**src/rtl/exec_sched.sv**
```systemverilog
// exec_sched: round-robin dispatcher for the shared 8-bit execute unit.
// Picks one ready reservation-station entry, holds its operands for the
// op latency, then presents the result on the CDB until the ROB takes it.
module exec_sched #(
  parameter int unsigned RS_N    = 4,
  parameter int unsigned LAT_ADD = 1,
  parameter int unsigned LAT_MUL = 3,
  parameter int unsigned LAT_DIV = 4
) (
  input  logic              clk1,
  input  logic              rst,
  input  logic              flush,
  input  logic [RS_N-1:0]   rs_req,
  input  logic [8*RS_N-1:0] rs_a,
  input  logic [8*RS_N-1:0] rs_b,
  input  logic [4*RS_N-1:0] rs_func,
  input  logic [3*RS_N-1:0] rs_rob,
  input  logic [4*RS_N-1:0] rs_rd,
  output logic [RS_N-1:0]   rs_grant,
  output logic [7:0]        ex_a,
  output logic [7:0]        ex_b,
  output logic [3:0]        ex_func,
  output logic              ex_busy,
  input  logic [7:0]        ex_result,
  output logic              cdb_valid,
  input  logic              cdb_ready,
  output logic [7:0]        cdb_data,
  output logic [2:0]        cdb_rob,
  output logic [3:0]        cdb_rd,
  output logic              cdb_err
);

  localparam int unsigned PW      = $clog2(RS_N);
  localparam int unsigned LAT_AM  = (LAT_ADD > LAT_MUL) ? LAT_ADD : LAT_MUL;
  localparam int unsigned LAT_MAX = (LAT_AM > LAT_DIV) ? LAT_AM : LAT_DIV;
  localparam int unsigned CW      = (LAT_MAX > 1) ? $clog2(LAT_MAX) : 1;

  localparam logic [3:0] F_ADD = 4'h0;
  localparam logic [3:0] F_SUB = 4'h1;
  localparam logic [3:0] F_MUL = 4'h2;
  localparam logic [3:0] F_DIV = 4'h3;

  typedef enum logic [1:0] {IDLE, EXEC, WB} state_t;

  typedef struct packed {
    logic [7:0] a;
    logic [7:0] b;
    logic [3:0] func;
    logic [2:0] rob;
    logic [3:0] rd;
  } rs_entry_t;

  state_t          state_q, state_d;
  logic [PW-1:0]   rr_ptr, rr_d;
  logic [CW-1:0]   cnt_q, cnt_d;
  logic [7:0]      ex_a_d, ex_b_d, cdb_data_d;
  logic [3:0]      ex_func_d, cdb_rd_d;
  logic [2:0]      cdb_rob_d;
  logic            ex_busy_d, cdb_valid_d, cdb_err_d;

  rs_entry_t       entry [RS_N];
  rs_entry_t       sel;
  logic [PW-1:0]   cand, pick_idx;
  logic            pick_found, grant_c, sel_legal, div_zero;

  // Unpack the flat request buses into per-entry records
  for (genvar i = 0; i < int'(RS_N); i++) begin : g_unpack
    assign entry[i] = '{a:    rs_a[8*i +: 8],
                        b:    rs_b[8*i +: 8],
                        func: rs_func[4*i +: 4],
                        rob:  rs_rob[3*i +: 3],
                        rd:   rs_rd[4*i +: 4]};
  end

  // Round-robin search starting just after the last granted entry
  always_comb begin
    pick_found = 1'b0;
    pick_idx   = '0;
    cand       = '0;
    for (int unsigned k = 1; k <= RS_N; k++) begin
      cand = PW'((32'(rr_ptr) + k) % RS_N);
      if (!pick_found && rs_req[cand]) begin
        pick_found = 1'b1;
        pick_idx   = cand;
      end
    end
  end

  assign grant_c   = (state_q == IDLE) && !rst && !flush && pick_found;
  assign rs_grant  = grant_c ? (RS_N'(1) << pick_idx) : '0;
  assign sel       = entry[pick_idx];
  assign sel_legal = (sel.func[3:2] == 2'b00);
  assign div_zero  = (ex_func == F_DIV) && (ex_b == 8'd0);

  // Remaining execute cycles after the first, by func code
  function automatic logic [CW-1:0] lat_m1(input logic [3:0] f);
    case (f)
      F_ADD, F_SUB: lat_m1 = CW'(LAT_ADD - 1);
      F_MUL:        lat_m1 = CW'(LAT_MUL - 1);
      default:      lat_m1 = CW'(LAT_DIV - 1);
    endcase
  endfunction

  // Next-state and next-output logic
  always_comb begin
    state_d     = state_q;
    rr_d        = rr_ptr;
    cnt_d       = cnt_q;
    ex_a_d      = ex_a;
    ex_b_d      = ex_b;
    ex_func_d   = ex_func;
    ex_busy_d   = ex_busy;
    cdb_valid_d = cdb_valid;
    cdb_data_d  = cdb_data;
    cdb_rob_d   = cdb_rob;
    cdb_rd_d    = cdb_rd;
    cdb_err_d   = cdb_err;
    case (state_q)
      IDLE: begin
        if (grant_c) begin
          ex_a_d    = sel.a;
          ex_b_d    = sel.b;
          ex_func_d = sel.func;
          cdb_rob_d = sel.rob;
          cdb_rd_d  = sel.rd;
          rr_d      = pick_idx;
          if (sel_legal) begin
            cnt_d     = lat_m1(sel.func);
            ex_busy_d = 1'b1;
            state_d   = EXEC;
          end else begin
            // Illegal op bypasses the execute unit entirely
            cdb_valid_d = 1'b1;
            cdb_data_d  = 8'h00;
            cdb_err_d   = 1'b1;
            state_d     = WB;
          end
        end
      end
      EXEC: begin
        if (cnt_q == '0) begin
          cdb_valid_d = 1'b1;
          cdb_data_d  = div_zero ? 8'hFF : ex_result;
          cdb_err_d   = div_zero;
          ex_busy_d   = 1'b0;
          state_d     = WB;
        end else begin
          cnt_d = cnt_q - CW'(1);
        end
      end
      WB: begin
        if (cdb_valid && cdb_ready) begin
          cdb_valid_d = 1'b0;
          cdb_err_d   = 1'b0;
          state_d     = IDLE;
        end
      end
      default: state_d = IDLE;
    endcase
    // Flush kills whatever is in flight, including a same-cycle transfer
    if (flush) begin
      state_d     = IDLE;
      cdb_valid_d = 1'b0;
      cdb_err_d   = 1'b0;
      ex_busy_d   = 1'b0;
    end
  end

  // State and output registers
  always_ff @(posedge clk1) begin
    if (rst) begin
      state_q   <= IDLE;
      rr_ptr    <= PW'(RS_N - 1);
      cnt_q     <= '0;
      ex_a      <= '0;
      ex_b      <= '0;
      ex_func   <= '0;
      ex_busy   <= 1'b0;
      cdb_valid <= 1'b0;
      cdb_data  <= '0;
      cdb_rob   <= '0;
      cdb_rd    <= '0;
      cdb_err   <= 1'b0;
    end else begin
      state_q   <= state_d;
      rr_ptr    <= rr_d;
      cnt_q     <= cnt_d;
      ex_a      <= ex_a_d;
      ex_b      <= ex_b_d;
      ex_func   <= ex_func_d;
      ex_busy   <= ex_busy_d;
      cdb_valid <= cdb_valid_d;
      cdb_data  <= cdb_data_d;
      cdb_rob   <= cdb_rob_d;
      cdb_rd    <= cdb_rd_d;
      cdb_err   <= cdb_err_d;
    end
  end

endmodule

```
**config.mk**
```make
export PLATFORM = ihp-sg13g2
export DESIGN_NAME = exec_sched
export DESIGN_NICKNAME = d
export VERILOG_FILES = /design/src/rtl/exec_sched.sv
export SDC_FILE = /design/constraint.sdc
export NUM_CORES = 1
export LEC_CHECK = 0
export ABC_AREA = 1
export BUFFER_PORTS_ARGS = -buffer_cell sg13g2_buf_2
export CAP_MARGIN = 20
export CORE_ASPECT_RATIO = 1.4
export CORE_UTILIZATION = 48
export DETAILED_ROUTE_END_ITERATION = 16
export GPL_ROUTABILITY_DRIVEN = 0
export PLACE_DENSITY = 0.86
export SLEW_MARGIN = 30
export SYNTH_ARGS = -nofsm -noshare
export SYNTH_HDL_FRONTEND = slang
export SYNTH_SLANG_ARGS = --single-unit
```
**constraint.sdc**
```tcl
create_clock -name clk1 -period 1.9 [get_ports clk1]
set_input_delay 0.095 -clock clk1 [delete_from_list [all_inputs] [get_ports clk1]]
set_output_delay 0.095 -clock clk1 [all_outputs]
set_load 0.005 [all_outputs]
```
[After elaboration in Yosys (flattened, before gate mapping)]
Index checks and enable logic that the tools add are counted.
Widths: inputs -> output; s select.
Word-level totals
  output and inout port bits: 42
  bits of input ports: 124
  flip-flop bits (word level): 44
Cells by class
  mux-type cells: 46
  reductions and logical operators: 28
  equality and inequality tests: 11
  $lt $le $gt $ge: 5
  shift-type cells: 1
  add/subtract/negate cells: 5
  bitwise logic cells: 1
Operators with widths (count)
  $bmux 27 s2: 1
  $mux 27: 2
  $mux 8: 4
  $mux 2: 11
  $mux 1: 16
  $pmux 8 s2: 1
  $lt 2x3->1 const B: 4
  $ne 2x2->1 const B: 6
  $reduce_and 4->1: 3
  $bmux 1 s2: 4
  $eq 4x2->1 const B: 2
  $logic_and 1x1->1: 8
  $logic_not 8->1: 1
  $pmux 2 s2: 2
  $logic_not 2->1: 3
  $pmux 1 s3: 2
  $pmux 2 s3: 1
  $logic_not 1->1: 5
  $reduce_and 5->1: 1
  $add 2x1->2 const B: 2
  $add 2x2->2 const B: 2
  $eq 4x1->1 const B: 1
  $logic_not 4->1: 1
  $mux 4: 1
  12 further kinds: 13

[Depth between registers and ports, before layout]
Gate-level depths: netlist (run 1).
  depth in word-level cells: 23
  depth in mapped cells: 20
  mapped depth without buffers: 19

[Least setup slack after synthesis (run 1)]
OpenSTA, ideal clock, no wires.
  kind: register -> register
  start: register rr_ptr[0]
  end: register cdb_data[7]
  path slack: 0.274 ns
  arrival: 1.508 ns
  cell stages (with the launch flop): 19
  path through: dfrbpq_1 > buf_8 > xor2_1 > nand2_1 > nand2_1 > nand2_1 > nand3_1 > nand2_2 > nor2_2 > nand2_1 > nand2_1 > nor2_2 > nand2_2 > nor2_2 > nor2b_2 > buf_8 > nand2_2 > nand2_1 > nor2_1
On the way
  longest elaborated chain between the ends: 20
  elaborated cells on any way between the ends: 35
  classes of those cells: add/sub (4); eq/ne (2); mux (19); bitwise (1); reduce/logical (9)
RTL lines
  start: declaration: RTL line 54  | logic [PW-1:0] rr_ptr, rr_d;
  start signal: assignment: RTL line 173  | rr_ptr <= PW'(RS_N - 1);
  start signal: assignment: RTL line 186  | rr_ptr <= rr_d;
  $add 2x1->2: RTL line 81  | cand = PW'((32'(rr_ptr) + k) % RS_N);
  $bmux 1 s2: RTL line 82  | if (!pick_found && rs_req[cand]) begin
  $mux 1 (not written as such): RTL line 82
  $mux 1: RTL line 82
  $logic_not 1->1: RTL line 82
  $logic_and 1x1->1: RTL line 82
  $mux 1: RTL line 82
  $logic_not 1->1: RTL line 82
  [3 not listed]
  $logic_and 1x1->1: RTL line 82
  $mux 2: RTL line 82
  $not 2->3 (not written as such): RTL line 91  | assign sel = entry[pick_idx];
  $bmux 27 s2: RTL line 91
  $mux 27 (not written as such) (2 in series): RTL line 91
  $logic_not 2->1: RTL line 92  | assign sel_legal = (sel.func[3:2] == 2'b00);
  $ne 2x2->1 (no line)
  $reduce_and 4->1 (no line) *
  end signal: assignment: RTL line 193  | cdb_data <= cdb_data_d;
  end: declaration: RTL line 27  | output logic [7:0] cdb_data,
Every way passes the cells marked *; elsewhere a longest branch is shown, timed or not. The select of a mux whose other input is x is not followed.
A chain may end at the register's enable or synchronous reset.

[Final worst setup path (run 1)]
  start: register rr_ptr[0]
  end: register cdb_data[0]
Same word-level chain as after synthesis.

==> results.txt, run 1 <==
* Result of the run: complete, no violations
- In the routed design, unresolved DRC markers number 0.
* Count of synthesis-stage warnings from yosys: 1
- By startpoint and endpoint, the worst setup path is classified as reg -> reg.
- Crit-path cells: buf_8 -> xor2_1 -> nand2_2 -> nand2_2 -> nand2_2 -> nand3_1 -> nand2_2 -> nor2_2 -> nand2_1 -> nand2_1 -> nor2_2 -> nand2_2 -> nor2_2 -> nor2b_2 -> buf_1 -> buf_2 -> nand2_2 -> nand2_2 -> nor2_2
* Worst Setup End Kind: register
- Setup violations remaining at the end of the flow were counted as 0.
- The worst register-to-register path ends at cdb_data[0].
* Cell repeated most along the worst path: sg13g2_nand2_2
- In the final layout, the share of cells above drive strength 1 is 0.332.
* Commonest cells in the synthesized netlist: 111 x sg13g2_nand2_1, 44 x sg13g2_dfrbpq_1, 42 x sg13g2_a21oi_1, 40 x sg13g2_nor2_1, 39 x sg13g2_o21ai_1
- At the pin with the least slew margin, the transition time is 0.192 ns.
* Count of cells along the worst hold path: 3
* Cell type with the highest aggregate area in the netlist: sg13g2_dfrbpq_1
- The count of nets left with antenna violations once routing finished came out at 0.
* Total number of cells along the worst setup path: 19
* Worst Hold Launch: rst
- The number of hold violations in the final report came to 0.
- Worst stage delay on the critical path: 0.25 ns
- Fraction of synthesized cell area taken by the top area cell type: 0.409
- Total cell area at the placement stage: 7200 µm²
- The first routing iteration left 347 violations.
- Maximum net fanout on the critical path: 8
- Total grt overflow: 0
* Static power due to leakage: between 200 and 250 nW
- WP data required: 2.01 ns
* Number of tap cells inserted: 0
- Initial Utilization: 0.494
- The number of antenna violations at the first check in global routing is 0.
* Reg2Reg Setup Slack: 0.02 ns
- Cts bufs inserted: 9
* Timing-limited maximum frequency: 0.531 GHz
- Overall Global Routing Usage: 0.105
* Part of the power in registers: 0.494
* Pint: 0.00208 W
* Synth Area per Inst: 12.8 µm²
- In this run the worst setup path begins at rr_ptr[0].
- Clock Tree Root: sg13g2_buf_4
- Among cell families on the critical path, the largest total delay comes from simple AND/OR/NAND/NOR gates.
- In the finished design, the share of the clock period the worst path needs comes to 0.991.
- CP max stage cell: sg13g2_dfrbpq_2
- STA classifies the critical path startpoint as a register.
- Cell area after technology mapping: 5280 µm²
- Proportion of synthesized chip area in sequential cells: 0.409
- Routed wire per std cell: 23.5 µm
- Via count: 3,671
* Worst max-slew margin expressed relative to the limit: 0.923
* Worst hold path type: in -> reg
* Total non-filler cell area in the finished layout: between 7000 and 8000 µm²
- Count of buffers from port buffering: about 170
* Largest clock skew in the final design: roughly 0.0053 ns
- For this block, the routed nets add up to around 16 mm of wire.
- Biggest area contributors in the synthesized netlist: sg13g2_dfrbpq_1 41%, sg13g2_nand2_1 15%, sg13g2_a21oi_1 7.2%
* Number of synthesized register bits: 44
* Worst EP arrival: 2.00 ns
- Buffers inserted to repair hold after CTS numbered 0.
- Max-fanout violation count: 0
- Maximum number of pins on one net before global-route repair: 9
* R2R depth: 19
- Total power per unit cell area: 384 nW/µm²
- Post-placement cell count: 637
- Final core utilization: 0.719
* Layout overhead on the synthesized area: 45.6%
- The via count of the first global-routing pass is 3,540.
- TritonCTS clock tree: done
- Detailed placement ended at an HPWL of roughly 13 mm.
- Synthesized instance count: 411
- VDD sags by at most 0.00603 V.
- The most used flip-flop cell after synthesis is sg13g2_dfrbpq_1.
- First-pass DRT Iterations: 4
- The worst hold path terminates at rr_ptr[1].
- The first global-routing pass estimated 23.1 mm of wire.
* Diode insertion count for antenna repair: 0
- Max-slew violation count: 0
* Floorplan core area: 10,700 µm²
- Die Wd: 124 µm
* Hold_ws: slightly above 0.08 ns
- Die area: 19,700 µm²
* TritonCTS Sinks: 44
- Finished Layout Cells: 671
- Level count of the clock H-tree: 3
* Std cell rows: 32
* Net switching fraction of the power: 0.296
* Net count reported at finish: 793
* Insertion delay of the later-clocked pin in the worst-skew pair: 0.22 ns
- Of the total power, combinational logic draws 0.373.
- Counting the fill cells in the layout gives 537.
- In this run the vertical extent of the chip is roughly 160 µm.
- Synthesis instantiated 27 different standard cells from the library.
* Count leader, synth: sg13g2_nand2_1
- Placement-stage worst setup slack: -0.0305 ns
- Max-cap violations: 0
* Final Critical Period: 1.88 ns
* Via/cell ratio: 5.47
- For this design the top-level I/O count stands at ~170.
* Psw: 0.000873 W
- The worst register-to-register path begins at rr_ptr[0].
- The critical path contains buffers and inverters numbering 3 combined.
- Worst Setup Slack, final: 0.0172 ns
* Clock transition at the registers of the reported paths: 0.05 ns
- Part of the total power dissipated in the clock network: 0.133
- The clock passes through at most 2 buffers.
==> layout make-up <==
class,count,area (µm²),area share
multi-input combinational,321,2870,0.374
sequential,44,2160,0.281
timing repair buffer,225,2040,0.265
tie,44,319,0.0416
inverter,24,142,0.0184
clock buffer,9,131,0.0170
clock inverter,4,21.8,0.00283
==> per-layer routing <==
metal   global-route usage  wire [µm]  vias up
Metal3               0.153       6710      141
Metal2               0.280       8220     1628
Metal5                   0          0        -
Metal1                   -          -     1902
Metal4             0.00118        830        0
==> kinds of logic after synthesis <==
group / synth area share
buffers and inverters: 0.0616
and+or+nand+nor: 0.304
xor gates and xnor gates: 0.00825
DFF: 0.409
AOI/OAI and AO/OA: 0.216
other: 0.00138
==> layout by cell type, fill, tap and decap left out, drive strengths merged <==
cell type  Yosys  routed
dfrbpq        44      44
or2            1       1
nand2b         2       2
nor2          45      45
o21ai         39      39
nand4          1       1
nor4           2       2
nor3           2       2
a221oi        13      13
nand3         19      19
a22oi         20      20
nand2        114     114
nor2b          8       8
buf           21     234
and2          10      10
xnor2          2       2
xor2           1       1
tiehi          1      44
a21oi         42      42
inv           24      28
==> flip-flops by register name (all words and copies together) (netlist names) <==
name,cells
cdb_rd,4
ex_func,4
state_q,2
ex_busy,1
ex_b,8
cdb_data,8
ex_a,8
cnt_q,2
cdb_err,1
cdb_valid,1
cdb_rob,3
rr_ptr,2
==> worst max path at each step <==
stage                        endpoint  slack, ns
after global placement     cdb_rob[2]       0.09
after detailed placement      ex_a[2]      -0.03
final                     cdb_data[0]       0.02
after global routing      cdb_data[0]      -0.08
after floorplan           cdb_data[7]       0.27
after CTS                 rs_grant[2]       0.02
==> what timing repair did <==
item / CTS / global route
setup buffers: 1 / 20
resized for setup: 4 / 35
endpoints found under the hold margin: 0 / 0
endpoints found under the setup margin: 8 / 35
pin swaps: 1 / 15
==> stage by stage <==
step	total power (W)	setup TNS [ns]
floorplan	0.00206	0
global placement	0.00239	0
detailed placement	0.00243	-0.0828
CTS	0.00284	0
global route	0.00312	-0.449
finish	0.00295	0
==> power groups by stage <==
stage                     clock [W]  sequential (W)  combinational [W]
after floorplan                   0         0.00146           0.000601
after global placement            0         0.00147           0.000926
after detailed placement          0         0.00147           0.000959
after CTS                  0.000412         0.00146           0.000968
after global routing       0.000444         0.00147            0.00121
final                      0.000393         0.00146            0.00110
==> worst register-to-register path: stages (launching register included) <==
cell and delay, ns:
sg13g2_dfrbpq_2 0.25, sg13g2_buf_8 0.11, sg13g2_xor2_1 0.14, sg13g2_nand2_2 0.09, sg13g2_nand2_2 0.05, sg13g2_nand2_2 0.05, sg13g2_nand3_1 0.06, sg13g2_nand2_2 0.12
sg13g2_nor2_2 0.16, sg13g2_nand2_1 0.09, sg13g2_nand2_1 0.06, sg13g2_nor2_2 0.05, sg13g2_nand2_2 0.04, sg13g2_nor2_2 0.05, sg13g2_nor2b_2 0.14, sg13g2_buf_1 0.13
sg13g2_buf_2 0.09, sg13g2_nand2_2 0.04, sg13g2_nand2_2 0.04, sg13g2_nor2_2 0.03
No activity file was read; power rests on OpenSTA's default activity.
==> run 2: changes to the inputs <==
Settings changed: PLACE_DENSITY 0.86 to 0.88.
==> results.txt, run 2 (synthesized netlist as in run 1, its figures left out) <==
- Count of cells along the worst hold path: 3 (unchanged)
- CP Class: reg -> reg (unchanged)
- Via/cell ratio: 5.48 (was 5.47)
* Count of buffers from port buffering: 165 (unchanged)
* Grt peak-use layer: Metal2 (unchanged)
- The number of max-fanout violations in the final report is 0 (unchanged).
* Worst path top cell family by delay: simple AND/OR/NAND/NOR gates (unchanged)
* Metal3 global-route usage: 0.151 (was 0.153)
- Worst Setup End Kind: register (unchanged)
- Insertion delay of the later-clocked pin in the worst-skew pair: 0.23 ns (was 0.22 ns)
* Number of tap cells inserted: 0 (unchanged)
- The number of buffers created by CTS came to 9 (unchanged).
- Number of hold-slack violations in the final timing report: 0 (unchanged)
* Worst Hold Launch: rst (unchanged)
- The antenna diode count came to 0 (unchanged).
- The setup slack of the worst register-to-register path was 0.09 ns (was 0.02 ns).
- Worst r2r dst: cdb_data[2] (was cdb_data[0])
* Antenna-violating nets left: 0 (unchanged)
- Maximum net fanout on the critical path: 8 (unchanged)
* Initial Utilization: 0.494 (unchanged)
- The clock transition at the register clock pins on the worst setup and hold paths after CTS came to 0.05 ns (about the same).
* Aggregate negative setup slack: 0 ns (unchanged)
- The I/O pin count came to 166 (unchanged).
* Maximum number of pins on one net before global-route repair: 9 (unchanged)
- Crit-path cells: inv_4 -> buf_2 -> nand2_1 -> nand2_2 -> nand2_2 -> nand2_1 -> nand2_1 -> nand3_1 -> nand2_2 -> buf_8 -> nand3_1 -> nand2_1 -> nor2_2 -> nand2_2 -> nor2_2 -> nor2b_2 -> buf_8 -> nand2_1 -> nand2_1 -> nor2_1 (was buf_8 -> xor2_1 -> nand2_2 -> nand2_2 -> nand2_2 -> nand3_1 -> nand2_2 -> nor2_2 -> nand2_1 -> nand2_1 -> nor2_2 -> nand2_2 -> nor2_2 -> nor2b_2 -> buf_1 -> buf_2 -> nand2_2 -> nand2_2 -> nor2_2)
- HPWL after detailed placement: 12.9 mm (about the same)
* Metal4 layer wire length in the routed design: 1.10 mm (was 830 µm)
- Ratio of cells with drive above 1 in the final layout: 0.332 (about the same)
- Antenna violations before repair: 0 (unchanged)
- The actual slew at the worst max-slew pin is 0.184 ns (was 0.192 ns).
* Min-Delay Endpoint: rr_ptr[1] (unchanged)
- Startpoint of the lowest-slack register-to-register path: rr_ptr[0] (unchanged)
- Result of the run: complete, no violations (unchanged)
- WP data required: 2.01 ns (about the same)
- Die area: 19,700 µm² (unchanged)
- Metal2 track demand over resource: 0.279 (was 0.280)
* Worst max-slew margin expressed relative to the limit: 0.926 (was 0.923)
* Filler cell count in the final layout: 528 (was 537)
- Die Wd: 124 µm (unchanged)
- Commonest non-fill, non-tap cells in the layout: 174 x sg13g2_buf_2, 100 x sg13g2_nand2_1, 44 x sg13g2_tiehi, 43 x sg13g2_dfrbpq_1, 42 x sg13g2_a21oi_1 (was 170 x sg13g2_buf_2, 94 x sg13g2_nand2_1, 48 x sg13g2_buf_1, 44 x sg13g2_tiehi, 43 x sg13g2_dfrbpq_1).
* Unrepaired setup endpoints after global routing: yes
* Category of the worst setup path launch point: register (unchanged)
- Worst Setup Slack, final: 0.0907 ns (was 0.0172 ns)
- The number of vias after detailed routing came to 3,648 (was 3,671).
- Level count of the clock H-tree: 3 (unchanged)
* R2R depth: 20 (was 19)
* Die height: 159 µm (unchanged)
- The global-route usage over all layers came to 0.105 (about the same).
- Multi-input gate area in the final layout: 2850 µm² (was 2870 µm²)
- Number of global-route vias before repair: 3,506 (was 3,540)
- TritonCTS clock tree: done (unchanged)
- First-pass DRT Iterations: 5 (was 4)
- Max-cap violations: 0 (unchanged)
* Buffers and inverters on the worst path: 4 (was 3)
- The share of the cycle needed by the critical path after routing is 0.952 (was 0.991).
- Total power per unit cell area: 389 nW/µm² (was 384 nW/µm²)
* Total grt overflow: 0 (unchanged)
* Placement-stage worst setup slack: -0.0180 ns (was -0.0305 ns)
- Max VDD drop: 0.00513 V (was 0.00603 V)
- The most common cell type on the critical path is sg13g2_nand2_1 (was sg13g2_nand2_2).
- Std cell rows: 32 (unchanged)
- The Metal3 routed wirelength came to 6.50 mm (was 6.71 mm).
- Final core utilization: 0.715 (was 0.719)
- Routed wire per std cell: 23.5 µm (about the same)
- Largest clock skew in the final design: 0.00670 ns (was 0.00532 ns)
- The wire length on Metal2 was 8.05 mm (was 8.22 mm).
* Number of remaining DRC errors: 0 (unchanged)
- Worst hold path type: in -> reg (unchanged)
- Timing-limited maximum frequency: 0.553 GHz (was 0.531 GHz)
* CP max stage cell: sg13g2_dfrbpq_2 (unchanged)
* Clock Tree Root: sg13g2_buf_4 (unchanged)
* Max-slew violation count: 0 (unchanged)
- Net count reported at finish: 788 (was 793)
- The first-pass GRT wire length came to 23.1 mm (unchanged).
* Final Critical Period: 1.81 ns (was 1.88 ns)
* Most common library cell in the layout ignoring fill and taps: sg13g2_buf_2 (unchanged)
- Metal4 usage: 0.00709 (was 0.00118)
- The first-iteration detailed-routing DRC count is 340 (was 347).
* Layout overhead on the synthesized area: 44.7% (was 45.6%)
* Floorplan core area: 10,700 µm² (unchanged)
* CTS Buffer Depth: 2 (unchanged)
- Registers with the most flip-flops: cdb_data: 8 flops, ex_a: 8 flops, ex_b: 8 flops (unchanged)
- Worst stage delay on the critical path: 0.25 ns (about the same)
- The arrival time at the worst endpoint was 1.92 ns (was 2.00 ns).
- Sequential Area: 2160 µm² (unchanged)
- TritonCTS Sinks: 44 (unchanged)
* Sum of routed wire length over all layers: 15.6 mm (was 15.8 mm)
- The count of final setup violators came to 0 (unchanged).
* Static power due to leakage: 241 nW (was 235 nW)
## run 2: cell count changes in the layout (fill, tap and decap cells not counted), sizes merged
cell,before,now
buf,234,229
## run 2: worst register-to-register path, delay by kind of cell (launching register included)
kind          cells  stage delay, ns
buf+inv           4            0.35
simple gates     16            1.08
flops             1            0.25
## run 2: final cells by class
type,count,share of cell area
Clock buffer,9,0.0171
Clock inverter,4,0.00285
Inverter,24,0.0183
Multi-Input combinational cell,321,0.373
Sequential cell,44,0.282
Tie cell,44,0.0418
Timing Repair Buffer,220,0.264
## run 2: worst max path at each step
stage          startpoint           to  slack, ns  cells after the start
2_1_floorplan   rr_ptr[0]  cdb_data[7]       0.27                     18
3_3_place_gp    rr_ptr[0]      ex_b[6]       0.06                     14
3_5_place_dp    rr_ptr[0]   cdb_rob[1]      -0.02                     16
4_1_cts         rr_ptr[0]  cdb_data[6]       0.05                     20
5_1_grt         rr_ptr[0]  cdb_data[2]      -0.06                     20
6_report        rr_ptr[0]  cdb_data[2]       0.09                     20
## run 2: through the flow
stage          hold slack, ns  cells  total power [W]  cell area (µm²)
4_1_cts                0.0589    656          0.00288             7440
6_report               0.0694    666          0.00297             7640
5_1_grt                0.0584    666          0.00314             7640
2_1_floorplan           0.198    454          0.00206             5590
3_3_place_gp            0.290    643          0.00245             7280
3_5_place_dp            0.293    643          0.00249             7280
## run 2: power breakdown
| group | switching (W) | total, W | internal, W |
|---|---|---|---|
| clock | 0.000217 | 0.000398 | 0.000181 |
| combinational | 0.000605 | 0.00111 | 0.000508 |
| sequential | 0.0000513 | 0.00146 | 0.00141 |
| total | 0.000873 | 0.00297 | 0.00209 |
## run 2: what timing repair did
| item | in CTS | in global routing |
|---|---|---|
| gates resized for setup | 3 | 30 |
| setup endpoints to repair | 20 | 33 |
| hold endpoints to repair | 0 | 0 |
| setup buffers | 0 | 10 |
| pin swaps | 0 | 3 |
| hold buffers | 0 | 0 |
## run 2: per-layer routing
| metal | vias up | share of wire |
|---|---|---|
| Metal1 | 1888 | - |
| Metal2 | 1577 | 0.51 |
| Metal3 | 183 | 0.42 |
| Metal4 | 0 | 0.070 |
| Metal5 | - | 0 |
==> run 3: changes to the inputs <==
--- a/config.mk
+++ b/config.mk
@@ -15,3 +15,4 @@
 export PLACE_DENSITY = 0.88
-export SLEW_MARGIN = 30
+export SKIP_LAST_GASP = 1
+export SLEW_MARGIN = 25
 export SYNTH_ARGS = -nofsm -noshare
--- a/constraint.sdc
+++ b/constraint.sdc
@@ -3,2 +3,2 @@
 set_output_delay 0.095 -clock clk1 [all_outputs]
-set_load 0.005 [all_outputs]
+set_load 0.05 [all_outputs]
==> results.txt, run 3 (synthesized netlist as in run 1, its figures left out) <==
- Portion of the clock cycle consumed by the worst path in the final layout: 0.971 (was 0.952)
- IO Count: 166 (unchanged)
- The number of tapcells is 0 (unchanged).
- HPWL after detailed placement: 13.0 mm (was 12.9 mm)
* Max VDD drop: 0.00459 V (was 0.00513 V)
* Net count reported at finish: 797 (was 788)
* Metal4 layer wire length in the routed design: 1.05 mm (was 1.10 mm)
- Worst hold path type: in -> reg (unchanged)
- The launch point of the worst reg-to-reg path was rr_ptr[0] (unchanged).
- R2R depth: 14 (was 20)
* Ratio of cells with drive above 1 in the final layout: 0.336 (was 0.332)
* Final setup violation count: 0 (unchanged)
- Total non-filler cell area in the finished layout: 7710 µm² (was 7640 µm²)
* Worst max-slew margin expressed relative to the limit: 0.918 (was 0.926)
- The number of buffers inserted for hold repair after clock tree synthesis is 0 (unchanged).
- Worst Setup End Kind: primary output (was register)
- Antenna violations before repair: 0 (unchanged)
* Number of remaining DRC errors: 0 (unchanged)
- Number of global-route vias before repair: 3,596 (was 3,506)
* Cell repeated most along the worst path: sg13g2_buf_1 (was sg13g2_nand2_1)
- The layout-stage area growth over the synthesis result came to 46.2% (was 44.7%).
- Commonest non-fill, non-tap cells in the layout: 173 x sg13g2_buf_2, 95 x sg13g2_nand2_1, 50 x sg13g2_buf_1, 44 x sg13g2_tiehi, 43 x sg13g2_dfrbpq_1 (was 174 x sg13g2_buf_2, 100 x sg13g2_nand2_1, 44 x sg13g2_tiehi, 43 x sg13g2_dfrbpq_1, 42 x sg13g2_a21oi_1).
* Worst EP arrival: 1.75 ns (was 1.92 ns)
* Sum of routed wire length over all layers: 15.8 mm (was 15.6 mm)
* Metal3 Wirelength: 6.57 mm (was 6.50 mm)
- The critical path data required time is 1.80 ns (was 2.01 ns).
- TritonCTS clock tree: done (unchanged)
- Antenna-violating nets left: 0 (unchanged)
* Level count of the clock H-tree: 3 (unchanged)
- The TritonCTS sink count came to 44 (unchanged).
* CP max stage cell: sg13g2_dfrbpq_2 (unchanged)
- Initial Utilization: 0.494 (unchanged)
- Count of cells along the worst hold path: 3 (unchanged)
- Unrepaired setup endpoints after global routing: yes (unchanged).
- Max-slew violation count: 0 (unchanged)
- The total iterations of the first detailed-routing run was 4 (was 5).
* Std cell rows: 32 (unchanged)
* Via/cell ratio: 5.51 (was 5.48)
- The die outline area is 19,700 µm² (unchanged).
- Routed wire per std cell: 23.4 µm (was 23.5 µm)
- Buffers and inverters on the worst path: 5 (was 4)
- The first-iteration detailed-routing DRC count came to 244 (was 340).
* Diode insertion count for antenna repair: 0 (unchanged)
- Timing-limited maximum frequency: 0.542 GHz (was 0.553 GHz)
- Die height: 159 µm (unchanged)
- The setup slack of the worst register-to-register path is 0.07 ns (was 0.09 ns).
* Total cell area at the placement stage: 7260 µm² (was 7280 µm²)
* Worst r2r dst: cdb_rd[2] (was cdb_data[2])
- CP Class: reg -> out (was reg -> reg)
- The maximum buffer depth of the clock tree was 2 (unchanged).
- Count of buffers from port buffering: 165 (unchanged)
- The final critical-path required period is 1.85 ns (was 1.81 ns).
- Static power due to leakage: 234 nW (was 241 nW)
- Result of the run: complete, no violations (unchanged).
- Aggregate negative setup slack: 0 ns (unchanged)
* Maximum net fanout on the critical path: 8 (unchanged)
- Crit-path cells: buf_1 -> xor2_1 -> nand2_2 -> buf_1 -> nand2_1 -> nand2_1 -> nand3_1 -> nor2_2 -> buf_1 -> inv_1 -> nor2_1 -> buf_2 (was inv_4 -> buf_2 -> nand2_1 -> nand2_2 -> nand2_2 -> nand2_1 -> nand2_1 -> nand3_1 -> nand2_2 -> buf_8 -> nand3_1 -> nand2_1 -> nor2_2 -> nand2_2 -> nor2_2 -> nor2b_2 -> buf_8 -> nand2_1 -> nand2_1 -> nor2_1).
* Cts bufs inserted: 9 (unchanged)
- Clock Tree Root: sg13g2_buf_4 (unchanged)
- The clock transition at the register clock pins on the worst setup and hold paths after CTS came to 0.05 ns (about the same).
- Largest clock skew in the final design: 0.00613 ns (was 0.00670 ns)
- The wire length on Metal2 came to 8.15 mm (was 8.05 mm).
- The largest net degree at the start of global routing came to 9 (unchanged).
- The most common cell after layout, fill and taps aside was sg13g2_buf_2 (unchanged).
- Worst Hold Launch: rst (unchanged)
* Total grt overflow: 0 (unchanged)
* Registers with the most flip-flops: cdb_data: 8 flops, ex_a: 8 flops, ex_b: 8 flops (unchanged)
* Insertion delay of the later-clocked pin in the worst-skew pair: 0.23 ns (about the same)
* Number of hold-slack violations in the final timing report: 0 (unchanged)
* Max-fanout violation count: 0 (unchanged)
- The first-pass GRT wire length is 23.5 mm (was 23.1 mm).
* Total power per unit cell area: 410 nW/µm² (was 389 nW/µm²)
* Category of the worst setup path launch point: register (unchanged)
- The number of vias after detailed routing was 3,717 (was 3,648).
* Min-Delay Endpoint: rr_ptr[1] (unchanged)
- The actual slew at the worst max-slew pin came to 0.207 ns (was 0.184 ns).
* Hold_ws: 0.0754 ns (was 0.0694 ns)
- The max-cap check violation count is 0 (unchanged).
- The width of the chip is 124 µm (unchanged).
- Worst path top cell family by delay: buffers and inverters (was simple AND/OR/NAND/NOR gates)
- Worst stage delay on the critical path: 0.23 ns (was 0.25 ns)
- The global-route usage over all layers is 0.106 (was 0.105).
* Floorplan core area: 10,700 µm² (unchanged)
## run 3: metrics by stage
step | power, W | utilization | std cells | setup WS, ns
after floorplan | 0.00224 | - | 454 | 0.273
after global placement | 0.00262 | 0.680 | 641 | 0.0509
after detailed placement | 0.00267 | 0.680 | 641 | -0.0374
after CTS | 0.00306 | 0.695 | 654 | 0.0494
after global routing | 0.00334 | 0.722 | 675 | -0.0746
final | 0.00316 | 0.722 | 675 | 0.0543
## run 3: cell type report
| cell class | count | area [µm²] |
|---|---|---|
| clock inverter | 4 | 21.8 |
| clock buffer | 9 | 131 |
| multi-input combinational | 321 | 2880 |
| fill | 536 | 2970 |
| tie | 44 | 319 |
| sequential | 44 | 2160 |
| inverter | 24 | 140 |
| timing repair buffer | 229 | 2060 |
## run 3: worst reg2reg max path, delay by kind of cell (launching register included)
kind,cells,stage delay (ns)
flops,1,0.23
compound gates,2,0.14
simple gates,7,0.63
buf+inv,4,0.58
xor+xnor,1,0.12
## run 3: worst max-delay path by stage
| stage | startpoint | end | slack [ns] | depth (start not counted) |
|---|---|---|---|---|
| after floorplan | rr_ptr[0] | cdb_data[7] | 0.27 | 18 |
| after global placement | rr_ptr[0] | ex_a[6] | 0.05 | 13 |
| after detailed placement | rr_ptr[0] | cdb_data[5] | -0.04 | 18 |
| after CTS | rr_ptr[0] | cdb_data[5] | 0.05 | 18 |
| after global routing | rr_ptr[0] | cdb_data[3] | -0.07 | 18 |
| final | rr_ptr[0] | rs_grant[0] | 0.05 | 12 |
## run 3: metal layers
metal	vias up	GRT usage	share of wire
Metal5	-	0	0.0028
Metal4	8	0.00520	0.066
Metal3	160	0.157	0.42
Metal2	1637	0.280	0.52
Metal1	1912	-	-
## run 3: power breakdown
group | switching (W) | internal, W
combinational | 0.000796 | 0.000511
sequential | 0.0000517 | 0.00141
clock | 0.000216 | 0.000181
total | 0.00106 | 0.00210
## run 3: timing repair
action / CTS / global route
gates resized for setup: 3 / 34
setup endpoints to repair: 24 / 36
pin swaps: 0 / 15
setup buffers: 0 / 21
gates cloned: 0 / 0
